**src/rtl/mux_arbiter.sv**
```systemverilog
// Four-source round-robin arbiter that owns a W-bit output mux until the owner releases.
// Optional ownership timeout is compiled in with `define MUX_ARB_TIMEOUT_EN (limit set by TMO).
module mux_arbiter #(
   parameter int W   = 1,
   parameter int TMO = 16
) (
   input  logic         clk,
   input  logic         rst_n,
   input  logic [3:0]   req,
   input  logic         done,
   input  logic [W-1:0] a,
   input  logic [W-1:0] b,
   input  logic [W-1:0] c,
   input  logic [W-1:0] d,
   output logic         s1,
   output logic         s0,
   output logic [3:0]   gnt,
   output logic         busy,
   output logic [W-1:0] y,
   output logic         tmo
);

   typedef enum logic {IDLE, OWN} state_t;

   state_t      state, state_nxt;
   logic [1:0]  ptr, ptr_nxt;
   logic [1:0]  sel, sel_nxt;
   logic [3:0]  gnt_nxt;
   logic [1:0]  winner;
   logic [1:0]  idx;
   logic        found;
   logic        release_now;
   logic        force_rel;

   // Search starts just past the last owner, so that owner ends up with lowest priority.
   always_comb begin
      winner = ptr;
      found  = 1'b0;
      idx    = ptr;
      for (int k = 1; k <= 4; k++) begin
         idx = ptr + k[1:0];
         if (!found && req[idx]) begin
            winner = idx;
            found  = 1'b1;
         end
      end
   end

   assign release_now = done || !req[sel];

`ifdef MUX_ARB_TIMEOUT_EN
   logic [7:0] cnt;

   assign force_rel = (state == OWN) && !release_now && (cnt == 8'(TMO - 1));

   always_ff @(posedge clk or negedge rst_n) begin
      if (!rst_n) begin
         cnt <= 8'd0;
         tmo <= 1'b0;
      end else begin
         tmo <= force_rel;
         if (state == IDLE)
            cnt <= 8'd0;
         else
            cnt <= cnt + 8'd1;
      end
   end
`else
   assign force_rel = 1'b0;
   assign tmo       = 1'b0;
`endif

   always_comb begin
      state_nxt = state;
      ptr_nxt   = ptr;
      sel_nxt   = sel;
      gnt_nxt   = gnt;
      case (state)
         IDLE: begin
            if (found) begin
               state_nxt = OWN;
               sel_nxt   = winner;
               gnt_nxt   = 4'b0001 << winner;
            end
         end
         OWN: begin
            // Select is left untouched on release; y is blanked by busy instead.
            if (release_now || force_rel) begin
               state_nxt = IDLE;
               gnt_nxt   = 4'b0000;
               ptr_nxt   = sel;
            end
         end
         default: state_nxt = IDLE;
      endcase
   end

   always_ff @(posedge clk or negedge rst_n) begin
      if (!rst_n) begin
         state <= IDLE;
         ptr   <= 2'd3;
         sel   <= 2'd0;
         gnt   <= 4'b0000;
      end else begin
         state <= state_nxt;
         ptr   <= ptr_nxt;
         sel   <= sel_nxt;
         gnt   <= gnt_nxt;
      end
   end

   assign busy = (state == OWN);
   assign s1   = sel[1];
   assign s0   = sel[0];

   always_comb begin
      y = '0;
      if (busy) begin
         case (sel)
            2'd0:    y = a;
            2'd1:    y = b;
            2'd2:    y = c;
            default: y = d;
         endcase
      end
   end

endmodule

```
**config.mk**
```make
export PLATFORM = asap7
export DESIGN_NAME = mux_arbiter
export DESIGN_NICKNAME = d
export VERILOG_FILES = /design/src/rtl/mux_arbiter.sv
export SDC_FILE = /design/constraint.sdc
export NUM_CORES = 1
export LEC_CHECK = 0
export BUFFER_PORTS_ARGS = -buffer_cell BUFx2_ASAP7_75t_R
export CAP_MARGIN = 30
export CORE_ASPECT_RATIO = 1.1
export CORE_MARGIN = 1.2
export CORE_UTILIZATION = 45
export CORNER = BC
export CTS_BUF_LIST = BUFx4_ASAP7_75t_R BUFx8_ASAP7_75t_R
export DETAILED_ROUTE_END_ITERATION = 10
export PLACE_DENSITY = 0.71
export SYNTH_ARGS = -nofsm -noshare
export SYNTH_HDL_FRONTEND = slang
export SYNTH_SLANG_ARGS = --single-unit
```
**constraint.sdc**
```tcl
# times in ps, capacitances in fF
create_clock -name clk -period 240 [get_ports clk]
set_clock_uncertainty 10 [all_clocks]
set_input_delay 0 -clock clk [delete_from_list [all_inputs] [get_ports clk]]
set_output_delay 0 -clock clk [all_outputs]
set_load 2 [all_outputs]
```
After elaboration in Yosys (flattened, before gate mapping)

Cells that the tools add are included.

Register bits: 9

$add $sub $neg: 3
$lt $le $gt $ge: 5
Eq/ne operators: 4
Shift operators: 1
Mux-type cells: 26
Bitwise gates (word level): 1
Reductions and logical operators: 12

Operators by type and width:

| kind                                                                  | number |
|---|---|
| 2-bit by 3-bit < comparator with 1-bit output (second input constant) | 5 |
| 1-bit 2-to-1 mux                                                      | 12 |
| 1-bit binary-select mux with 2-bit select                             | 5 |
| 2-bit 2-to-1 mux                                                      | 4 |
| 4-bit 2-to-1 mux                                                      | 2 |
| 4-bit one-hot mux with 2 select lines                                 | 1 |
| 2-bit AND reduction                                                   | 3 |
| 2-bit adder (second input constant)                                   | 2 |
| 1-bit logical NOT                                                     | 4 |
| 1-bit by 2-bit << shifter with 4-bit output (first input constant)    | 1 |
| 1-bit logical AND                                                     | 3 |
| 1-bit one-hot mux with 3 select lines                                 | 1 |
| 2-bit by 1-bit adder with 2-bit output (second input constant)        | 1 |
| 2-bit by 1-bit == test with 1-bit output (second input constant)      | 1 |
| 2-bit == test (second input constant)                                 | 1 |
| 2-bit logical NOT                                                     | 1 |
| 2-bit by 1-bit != test with 1-bit output (second input constant)      | 1 |
| 2-bit != test (second input constant)                                 | 1 |
| 1-bit one-hot mux with 2 select lines                                 | 1 |
| 1-bit logical OR                                                      | 1 |
| 1-bit NOT                                                             | 1 |

Depth between registers and ports, before layout

Gate-level depths: netlist of run 1.

Depth after elaboration: 16
Depth in mapped cells: 5
Gate-level depth less buffers: 5

Least setup slack after synthesis of run 1

No wires, ideal clock.

Kind: reg2reg
Start point: register sel[1]
End point: register gnt[0]
Library setup time: 15.6 ps
Arrival time: 150.8 ps
Required time: 214.4 ps
Slack: 63.6 ps
Cell stages (with the launch flop): 6
Clock period less this slack: 176.4 ps
Cells stage by stage: DFFASRHQNx1 -> INVx4 -> OA211x2 -> AOI211x1 -> AOI21x1 -> OAI22x1

Longest elaborated chain between the ends: 6

RTL lines:

| what                                                      | RTL line | RTL |
|---|---|---|
| start, declared                                           | 27       | `logic [1:0] sel, sel_nxt;` |
| start signal, assigned                                    | 107      | `sel <= sel_nxt;` |
| 1-bit binary-select mux with 2-bit select                 | 49       | `assign release_now = done \|\| !req[sel];` |
| 1-bit 2-to-1 mux (implied by the code)                    | 49       |  |
| 1-bit logical NOT                                         | 49       |  |
| 1-bit logical OR                                          | 49       |  |
| 2-bit by 1-bit != test with 1-bit output (no source line) | --       |  |
| 2-bit AND reduction (no source line)                      | --       |  |
| end signal, assigned                                      | 108      | `gnt <= gnt_nxt;` |
| end, declared                                             | 17       | `output logic [3:0] gnt,` |

Every way passes these cells. The select of a mux whose other input is x is not followed.
A chain may end at the register's enable or synchronous reset.

Final worst setup path of run 1

Start point: register sel[1]
End point: output port y

Longest elaborated chain between the ends: 3
Elaborated cells between the ends (all ways): 5
Classes of those cells: 2 x eq/ne; 2 x mux; 1 x reduce/logical

RTL lines:

| what                                        | RTL line | RTL |
|---|---|---|
| 2-bit == test, or another cell as far along | 119      | `case (sel)` |
| 1-bit one-hot mux with 3 select lines *     | 119      |  |
| 1-bit 2-to-1 mux *                          | 118      | `if (busy) begin` |
| end, declared                               | 19       | `output logic [W-1:0] y,` |

Every way passes the cells marked *; elsewhere a longest branch is shown, timed or not.

==> results of run 1 <==
## per-stage QoR
stage                     instance area [sq um]  power [W]
after floorplan                            8.92   0.000307
after global placement                     11.0   0.000354
after detailed placement                   11.0   0.000356
after CTS                                  12.3   0.000423
after global routing                       12.3   0.000440
final                                      12.3   0.000423
## timing repair
item,4_1_cts,5_1_grt
resized for setup,0,0
endpoints found under the hold margin,17,0
hold buffers,12,0
## power by group
| part | internal (W) | switching, W |
|---|---|---|
| clock network | 0.0000395 | 0.0000206 |
| registers | 0.0000967 | 0.0000435 |
| logic | 0.000115 | 0.000108 |
| total | 0.000251 | 0.000172 |
## layout make-up
type / instances / area [sq um] / share of cell area, %
inverter: 12 / 0.583 / 4.74
tie: 10 / 0.437 / 3.55
sequential: 9 / 3.41 / 27.7
clock buffer: 4 / 0.408 / 3.32
timing repair buffer: 30 / 2.19 / 17.8
tap: 32 / 0.933 / 7.58
multi-input combinational: 41 / 4.34 / 35.3
## worst paths after layout
kind / start / endpoint / slack, ps
worst max-delay path: sel[1] / y / 41
worst min-delay path: req[1] / sel[0] / 3
worst max register to register: sel[1] / gnt[1] / 54
worst min register to register: gnt[3] / gnt[3] / 29
max in group asynchronous: rst_n / ptr[1] / 186
min in group asynchronous: rst_n / gnt[3] / 11
## routing by layer
layer / wire length [um] / track usage [%] / up-vias
M1: - / - / 295
M2: 63 / 10.4 / 402
M3: 97 / 11.3 / 54
M4: 18 / 2.80 / 12
M5: 9 / 2.96 / 0
M6: 0 / 0 / 0
M7: 0 / 0 / -
## critical path, stage by stage (launching register included)
cell and delay, ps:
DFFASRHQNx1 58, AND2x2 24, AO21x1 15, OR2x2 15, OA211x2 25, BUFx2 16
## sequential cells by signal (all words and copies together), names as in the netlist
signal  cells
busy        1
gnt         4
ptr         2
sel         2
## cell families (layout without fill, tap and decap cells)
| family | count (synthesis) | in the layout | synth area share, % |
|---|---|---|---|
| buf+inv | 14 | 46 | 8.50 |
| simple gates | 14 | 14 | 14.5 |
| flops | 9 | 9 | 39.8 |
| other cells | 2 | 10 | 1.02 |
| compound gates | 27 | 27 | 36.2 |
## cell usage in the layout, fill, tap and decap left out, types with 4 or more instances in the layout
cell type | netlist | routed
NAND2x1 | 4 | 4
AND2x2 | 4 | 4
DFFASRHQNx1 | 9 | 9
INVx1 | 10 | 10
BUFx2 | 2 | 30
BUFx4 | 0 | 4
TIEHIx1 | 1 | 9
OAI22x1 | 4 | 4
OA211x2 | 4 | 4
AO21x1 | 8 | 8
==> out/summary.md, run 1 <==
Once placement completed, the tool counted placed cells totaling 122. The run gives 66 as the number of standard cells after synthesis. The global routing usage summed across all routing layers came out at 5.61%. The tools report the peak clock frequency supported by timing as 5020 MHz. The number of DRC violations after detailed-routing iteration 0 was 19. After synthesis, flip-flops and latches occupy 39.8% of the total area. Across all layers, the routed design uses 763 vias.

Along the worst hold path, the cell count comes to 4. The chip height is 6.98 um, and the worst-case clock buffer depth is 2. The logs give 10 for the largest net degree at the start of global routing and 1 for the H-tree depth. The first global-routing pass estimated 318 um of wire. In this run the horizontal extent of the chip is 6.56 um. For the final routed database, the setup TNS stands at 0 ps. The power per cell area was 34400 nW/um^2; the mean cell area of the mapped netlist was 0.130 sq um. The number of endpoints with negative hold slack in the final report is 0, and the fraction of synthesized cell area taken by the top area cell type is 39.8%.

Once detail routing completed, the nets flagged for antenna violations numbered 0. For the worst setup path, the data arrival time is 189 ps. Data on the critical path is required at its endpoint by 230 ps. Clock-pin slew was measured on the worst setup and hold paths at 11 ps. For this configuration, the core starts out at a cell density of 48.4%.

Counting the fill cells in the layout gives 93. At the end of the flow the core is filled with cells to 69.4%. The number of buffers inserted by port buffering is 18, and the worst ir drop on vdd is 0.00921 V. Antenna diode instance count: 0. After synthesis, the most frequently instantiated cells are 10 x INVx1, 9 x DFFASRHQNx1, 8 x AO21x1. The total overflow left after global routing is 0. The die covers 45.8 sq um.

The tools report the weighted congestion at the end of routability-driven global placement as 0.479. The final routed DRC violation total was 0; the share of async-settable or async-resettable flops after synthesis was 100%. The number of synthesis warnings was 1.

After floorplanning, the core was sized to cover 17.7 sq um. 20 I/O pins were placed. The run finished with clean final reports. For the pin with the worst max-slew slack, the measured transition is 58.5 ps. Excluding fillers, the count of instances in the completed layout stands at 138. In the finished design, the share of the clock period the worst path needs comes to 82.9%. The total wire length after detailed routing was 189 um; the post-placement setup slack was 55.5 ps.

In this run the core area contains 16 standard-cell rows. For the worst-skew pair, the clock arrives at the later sink with an insertion delay of 35 ps. In this run the worst path has a maximum fanout of 5. The routed via count divided by cell count is 5.53, and the number of nets in the layout is 118.

Type of the worst setup path: flop to output port. Relative to the synthesized area, the layout overhead comes to 43.5%. The number of max-slew violations in the final report was 0. In this run the clock root is driven by a BUFx4. The first-pass iteration count of the detailed router was 2. For the worst flop-to-flop path, the logic depth is 5.

The dominant synthesized flop cell is DFFASRHQNx1. The largest area contributor in the netlist was DFFASRHQNx1. The worst hold path belongs to the class input pin to flop.

In this run the tightest slew margin relative to its limit is 81.7%. The leading cell type by number of instances after synthesis is INVx1. Element type at the critical path start: a flop. In this run the cell area of the synthesized design comes to 8.57 sq um.

The tools report the buffers inserted during post-CTS setup optimization as 0. The detailed-route wire length per cell was 1.37 um. The logs give 0 for the count of endpoints failing setup in the final report and 40.9 ps for the slack of the critical path. Hold timing on the final database bottoms out at a slack of 2.51 ps. The number of different library cells used by synthesis comes to 22. The number of global-route vias before repair was 724. Setup repair after global routing left no endpoint under its margin. In this run, CTS created clock tree buffers numbering 3. The share of post-route cells with drive strength above 1 is 45.3%. After synthesis the netlist holds a flip-flop and latch count of 9.

The critical path capture point type is an output port. Max-cap violations in this run came to 0. Detailed placement finished with a half-perimeter wire length of 149 um. TritonCTS built the clock tree. For this design the static power due to leakage is 5.51 nW.

The number of sinks handled by clock tree synthesis is 9. Counting I/O delays and the setup requirement, the final critical path takes 199 ps. By area the synthesized netlist is led by DFFASRHQNx1 40%, AO21x1 8.2%, OAI22x1 6.8%, OA211x2 5.4%, INVx1 5.1%.
(Power assumes the default switching activity.)
==> run 2, diff against run 1 <==
- PLACE_DENSITY: 0.71 -> 0.73
- clock period: 240 -> 180 ps (I/O delays scaled with it)
==> out/summary.md, run 2 (same netlist as run 1, synthesis figures left out) <==
The flow ran to the end, but the final reports show violations. The checks that failed: setup timing. The number of flip-flops in the largest register works out to 4 (unchanged). The tree is rooted in a BUFx4. The run gives 781 (+2.4%) as the via count. Setup repair after global routing could not meet its margin everywhere. Final total negative setup slack: -15.7 ps (-15.7 ps).

The M3 wire length is 90 um (-7.2%). The sink of the worst hold path was gnt[3]. Number of sinks handled by clock tree synthesis: 9 (unchanged). Half-perimeter wire length after detailed placement: 142 um (-4.4%). The final routed DRC violation total came out at 0 (unchanged). The share of the core filled with cells in the final layout is 74.8% (+5.4 points), and the H-tree depth is 1 (unchanged).

The M4 wire length came out at 19 um (+5.6%). The logs give 6 (+6) for the count of endpoints failing setup in the final report and 170 ps (-60 ps) for the required time of the critical path. In the final layout, the registers with the most flip-flops are gnt: 4 flops, ptr: 2 flops, sel: 2 flops.

The chip height works out to 6.98 um (unchanged). The arrival time at the worst endpoint was 179 ps (-10 ps); the largest stage delay on the critical path was 44 ps (-14 ps). The number of placed I/O pins came out at 20 (unchanged). The transition time of the tightest slew-check pin came out at 51.8 ps (-6.69 ps).

The critical path is of the flop to output port type. The number of buffers inserted by port buffering is 18 (unchanged). The worst path in the final design needs a cycle of 189 ps, including I/O delays and setup. After layout, the worst path uses 105% of the clock period.

The detailed-route wire length per cell was 1.27 um (-7.3%); the wire length the detailed router placed on M2 was 68 um (+7.9%). The total wire length after detailed routing came out at 188 um (-0.53%). The tools report the largest net degree at the start of global routing as 10 (unchanged).

The signal on the critical path passes through BUFx3, AND2x4, AO21x1, OR2x2, OA211x2, BUFx3. The share of post-route cells with drive strength above 1 is 50.0% (+4.7 points), and the final global-route overflow total is 0 (unchanged). Number of CTS-inserted buffers: 3 (unchanged).

The leakage dissipation is 6.36 nW (+15%), and the number of maximum-capacitance violations is 0 (unchanged). The run gives 0 (unchanged) as the number of max-slew violations in the final report. Counting flops per register, the top entry is gnt. The number of core rows was 16 (unchanged). The start of the worst register-to-register path is sel[1]. The first-pass GRT wire length came out at 314 um (-1.3%). The run gives 0 (unchanged) as the number of endpoints with negative hold slack in the final report. Core footprint: 17.7 sq um (unchanged). The slowest stage of the critical path is the DFFASRHQNx1 cell. The power per cell area works out to 47600 nW/um^2 (+38%). The antenna diode instance count is 0 (unchanged), and the initial cell density of the core is 48.4% (unchanged).

The routed via count divided by cell count came out at 5.28 (-4.6%). The critical path capture point type was an output port. The most prevalent standard cell on the critical path was BUFx3. The weighted congestion at the end of routability-driven global placement is 0.496 (+3.6%). The library cell used most frequently in the layout, excluding fill and tap cells, is BUFx2. The worst setup path is launched from a flop.

The logs give -2 ps (-55 ps) for the worst-case register-to-register setup slack and 5.33% (-0.28 points) for the global routing usage summed across all routing layers. The slack of the critical path came out at -9.30 ps (-50.2 ps). Die boundary width: 6.56 um (unchanged). For the number of routed nets with antenna violations, the log shows 0 (unchanged). TritonCTS built the clock tree. The tools report the first-pass iteration count of the detailed router as 2 (unchanged).

The worst min-delay path class was input pin to flop. The endpoint of the most critical register-to-register path was gnt[3]. The clock-pin transition on the worst setup and hold timing paths is 11 ps (about the same). The worst-case clock buffer depth is 2 (unchanged), and the number of global-route vias before repair is 738 (+1.9%). Number of DRC violations after detailed-routing iteration 0: 12 (-7).

The run gives 45.8 sq um (unchanged) as the area of the die. Leaving out fill and tap cells, the most frequent cells in the layout are 28 x BUFx2, 12 x BUFx3, 10 x INVx1. The startpoint identified for the worst hold timing path is req[2]. The worst-path maximum fanout was 2 (-3).

Routed signal wires occupy layers up through M5. The worst hold path stage count was 5 (+1); the cell depth of the worst flop-to-flop path was 6 (+1). The clock latency at the later pin of the worst-skew pair came out at 35 ps (about the same). For the relative slew slack, the log shows 83.8% (+2.1 points). The tools report the worst ir drop on vdd as 0.0119 V (+29%). From synthesis to final layout, the design area changed by 54.8%. For the number of nets in the layout, the log shows 128 (+8.5%). Peak clock frequency supported by timing: 5280 MHz.
[run 2: cell types whose count changed in the layout (fill, tap and decap cells not counted), sizes merged]
cell and delta:
BUF +10
[run 2: worst max-delay path by stage]
stage / startpoint / endpoint / depth (start not counted)
3_3_place_gp: sel[0] / gnt[0] / 5
2_1_floorplan: sel[1] / gnt[0] / 5
5_1_grt: sel[1] / y / 6
4_1_cts: sel[1] / y / 6
3_5_place_dp: sel[0] / gnt[2] / 5
6_report: sel[1] / y / 6
[run 2: power breakdown]
group | switching (W) | internal, W
registers | 0.0000371 | 0.000129
clock network | 0.0000267 | 0.0000526
logic | 0.000179 | 0.000207
[run 2: area by class of cell]
class,count,area [sq um]
Timing Repair Buffer,40,3.09
Tie cell,10,0.437
Inverter,12,0.583
Multi-Input combinational cell,41,4.40
Clock buffer,4,0.408
Tap cell,32,0.933
Fill cell,91,4.46
Sequential cell,9,3.41
[run 2: critical path: cells and delay by family (launching register included)]
kind / cells / cell delay (ps)
AND/OR/NAND/NOR: 2 / 28
flip-flops: 1 / 44
buffers and inverters: 2 / 32
AO/OA/AOI/OAI: 2 / 39
[run 2: metrics by stage]
| stage | total power (W) | setup slack, ps | hold WS, ps | cells | instance area, sq um |
|---|---|---|---|---|---|
| 4_1_cts | 0.000607 | -7.23 | 0.299 | 144 | 12.9 |
| 3_5_place_dp | 0.000497 | 3.52 | -5.07 | 126 | 11.4 |
| 2_1_floorplan | 0.000409 | 3.60 | -35.8 | 74 | 8.92 |
| 3_3_place_gp | 0.000496 | 5.98 | -5.02 | 126 | 11.4 |
| 6_report | 0.000631 | -9.30 | 1.96 | 148 | 13.3 |
| 5_1_grt | 0.000655 | -13.4 | 3.85 | 148 | 13.3 |
[run 2: metal layers]
| layer | up-vias | global-route usage, % |
|---|---|---|
| M1 | 315 | - |
| M2 | 407 | 10.7 |
| M3 | 46 | 10.1 |
| M4 | 13 | 2.71 |
| M5 | 0 | 2.77 |
| M6 | 0 | 0 |
| M7 | - | 0 |
[run 2: timing repair]
action                     CTS  global route
pin swaps                    2             6
hold endpoints to repair    17             0
resized for setup            2             1
setup endpoints to repair    1             6
setup buffers                2             4
hold buffers                12             0
==> run 3, diff against run 2 <==
- PLACE_DENSITY: 0.73 -> 0.71
- clock period: 180 -> 201 ps (I/O delays scaled with it)
==> out/summary.md, run 3 (same netlist as run 1, synthesis figures left out) <==
The clock-pin transition on the worst setup and hold timing paths came out at 11 ps (about the same). For the wire length the detailed router placed on M2, the log shows 69 um (+1.5%). The largest stage delay on the critical path came out at 57 ps (+14 ps).

The number of routed nets with antenna violations came out at 0 (unchanged). The logs give 125 (-2.3%) for the number of nets in the layout and 12.9 sq um (-3.0%) for the post-route cell area. The number of max-slew violations in the final report came out at 0 (unchanged).

The run gives 191 ps (+21 ps) as the required time of the critical path. The chip height was 6.98 um (unchanged). The layer flagged by global routing as most heavily used is M3. Number of global-route vias before repair: 790 (+7.0%). The run gives 5.89% (+0.56 points) as the global routing usage summed across all routing layers. Critical path capture point type: an output port. The M3 wire length was 108 um (+20%). Timing would allow up to 5090 MHz.

Count of endpoints failing setup in the final report: 0 (-6). Arrival time at the worst endpoint: 187 ps (+7 ps). The detailed-route wire length per cell was 1.43 um (+13%); the area added between synthesis and finish was 50.2%.

Leakage dissipation: 5.96 nW (-6.3%). The logs give 2.99% (+0.28 points) for the routing usage on M4 and 0 ps (+15.7 ps) for the final total negative setup slack. The half-perimeter wire length after detailed placement was 141 um (-0.63%).

The share of post-route cells with drive strength above 1 is 48.7% (-1.3 points). For the relative slew slack, the log shows 84.2% (+0.39 points). In the final layout, the registers with the most flip-flops are gnt: 4 flops, ptr: 2 flops, sel: 2 flops. Most common cell after layout, fill and taps aside: BUFx2. For the number of DRC violations after detailed-routing iteration 0, the log shows 5 (-7).

The run gives 6 ps (+8 ps) as the worst-case register-to-register setup slack. The initial cell density of the core came out at 48.4% (unchanged). The tools report the M3 demand-to-capacity share in global routing as 12.6% (+2.5 points). The worst ir drop on vdd was 0.0106 V (-11%); the M2 capacity usage during global routing was 9.82% (-0.87 points).

The die boundary width is 6.56 um (unchanged), and the worst-path maximum fanout is 5 (+3). The tools report the weighted congestion at the end of routability-driven global placement as 0.481 (-3.0%). Number of flip-flops in the largest register: 4 (unchanged). Walking the worst path, the cells encountered are AND2x2, AO21x1, OR2x2, OA211x2, BUFx2. The number of core rows was 16 (unchanged); the transition time of the tightest slew-check pin was 50.6 ps (-1.26 ps). The clock latency at the later pin of the worst-skew pair is 35 ps (about the same). The total wire length after detailed routing was 208 um (+11%). The tools report the antenna diode instance count as 0 (unchanged). Setup repair after global routing left no endpoint under its margin.

The number of buffers inserted by port buffering is 18 (unchanged). The logs give 0 (unchanged) for the final global-route overflow total and 800 (+2.4%) for the via count. The core footprint was 17.7 sq um (unchanged). The first-pass GRT wire length was 333 um (+6.1%). TritonCTS built the clock tree. The final routed DRC violation total was 0 (unchanged).

Buffering stage count on the worst path with inverters included: 1 (-1). The run gives 0 (unchanged) as the number of maximum-capacitance violations. The number of sinks handled by clock tree synthesis is 9 (unchanged). The register with the most flip-flops in the final layout is gnt.

Grouping stages by cell kind, the critical path spends the most delay in flip-flops. The routed via count divided by cell count works out to 5.52 (+4.6%). CTS placed an instance of BUFx4 at the clock tree root. Subtracting the final worst setup slack from the clock period gives 197 ps.

For this design, the slowest cell found on the critical path is DFFASRHQNx1. Dividing the final minimum period by the clock period gives 97.8%. The largest net degree at the start of global routing is 10 (unchanged), and the number of filler instances in the final layout is 91 (unchanged). The area of the die is 45.8 sq um (unchanged), and the worst-case clock buffer depth is 2 (unchanged). The first-pass iteration count of the detailed router was 2 (unchanged). The run finished with clean final reports. The setup path with the least slack is of type flop to output port.

Number of endpoints with negative hold slack in the final report: 0 (unchanged). The min-delay analysis places its worst path in the category input pin to flop. The library cells used most frequently in the layout, excluding fill and tap cells, are 33 x BUFx2, 10 x INVx1, 9 x DFFASRHQNx1, 9 x TIEHIx1, 8 x AO21x1. The power per cell area is 41500 nW/um^2 (-13%), and the number of CTS-inserted buffers is 3 (unchanged). The M4 wire length is 20 um (+5.3%). The logs give 20 (unchanged) for the number of placed I/O pins and 11.1 sq um (-2.3%) for the placed instance area. STA classifies the critical path startpoint as a flop. The H-tree depth was 1 (unchanged).
run 3: cell count changes in the layout (fill, tap and decap cells not counted), sizes merged:
cell / delta
BUF: -3
run 3: cell type report:
class	instances	area (sq um)	area share (%)
Timing Repair Buffer	37	2.76	21.4
Sequential cell	9	3.41	26.5
Clock buffer	4	0.408	3.17
Tap cell	32	0.933	7.25
Inverter	12	0.583	4.53
Multi-Input combinational cell	41	4.34	33.7
Tie cell	10	0.437	3.40
run 3: final timing paths:
check | end | cells past startpoint | startpoint
max | y | 5 | sel[1]
max reg2reg | gnt[3] | 6 | sel[1]
min | gnt[2] | 5 | req[1]
min reg2reg | gnt[1] | 1 | gnt[1]
max in group asynchronous | ptr[1] | 6 | rst_n
min in group asynchronous | gnt[0] | 6 | rst_n
run 3: tightest hold or removal path, delay by kind of cell:
kind / cells / cell delay [ps]
AND/OR/NAND/NOR: 2 / 26
buffers and inverters: 1 / 14
AO/OA/AOI/OAI: 2 / 20
run 3: per-layer routing:
layer	vias to the layer above	share of wire (%)
M1	309	-
M2	424	33
M3	53	52
M4	14	9.6
M5	0	4.8
M6	0	0
M7	-	0
run 3: power breakdown:
group / total, W / internal (W) / switching [W]
clock network: 0.0000725 / 0.0000472 / 0.0000254
logic: 0.000301 / 0.000158 / 0.000143
registers: 0.000161 / 0.000115 / 0.0000455
total: 0.000535 / 0.000320 / 0.000214
run 3: what timing repair did:
| action | 4_1_cts | 5_1_grt |
|---|---|---|
| hold endpoints to repair | 17 | 0 |
| setup buffers | 0 | 3 |
| hold buffers | 15 | 0 |
| endpoints found under the setup margin | 0 | 2 |
| gates resized for setup | 0 | 0 |
run 3: per-stage QoR:
stage,hold slack [ps],cells,setup slack (ps),util (%),total power [W]
after floorplan,-35.8,74,24.6,-,0.000367
after global placement,-5.03,123,19.0,62.7,0.000429
after detailed placement,-5.09,123,17.4,62.7,0.000429
after CTS,2.61,142,2.04,71.1,0.000517
after global routing,6.45,145,1.22,72.6,0.000554
final,4.57,145,4.43,72.6,0.000535
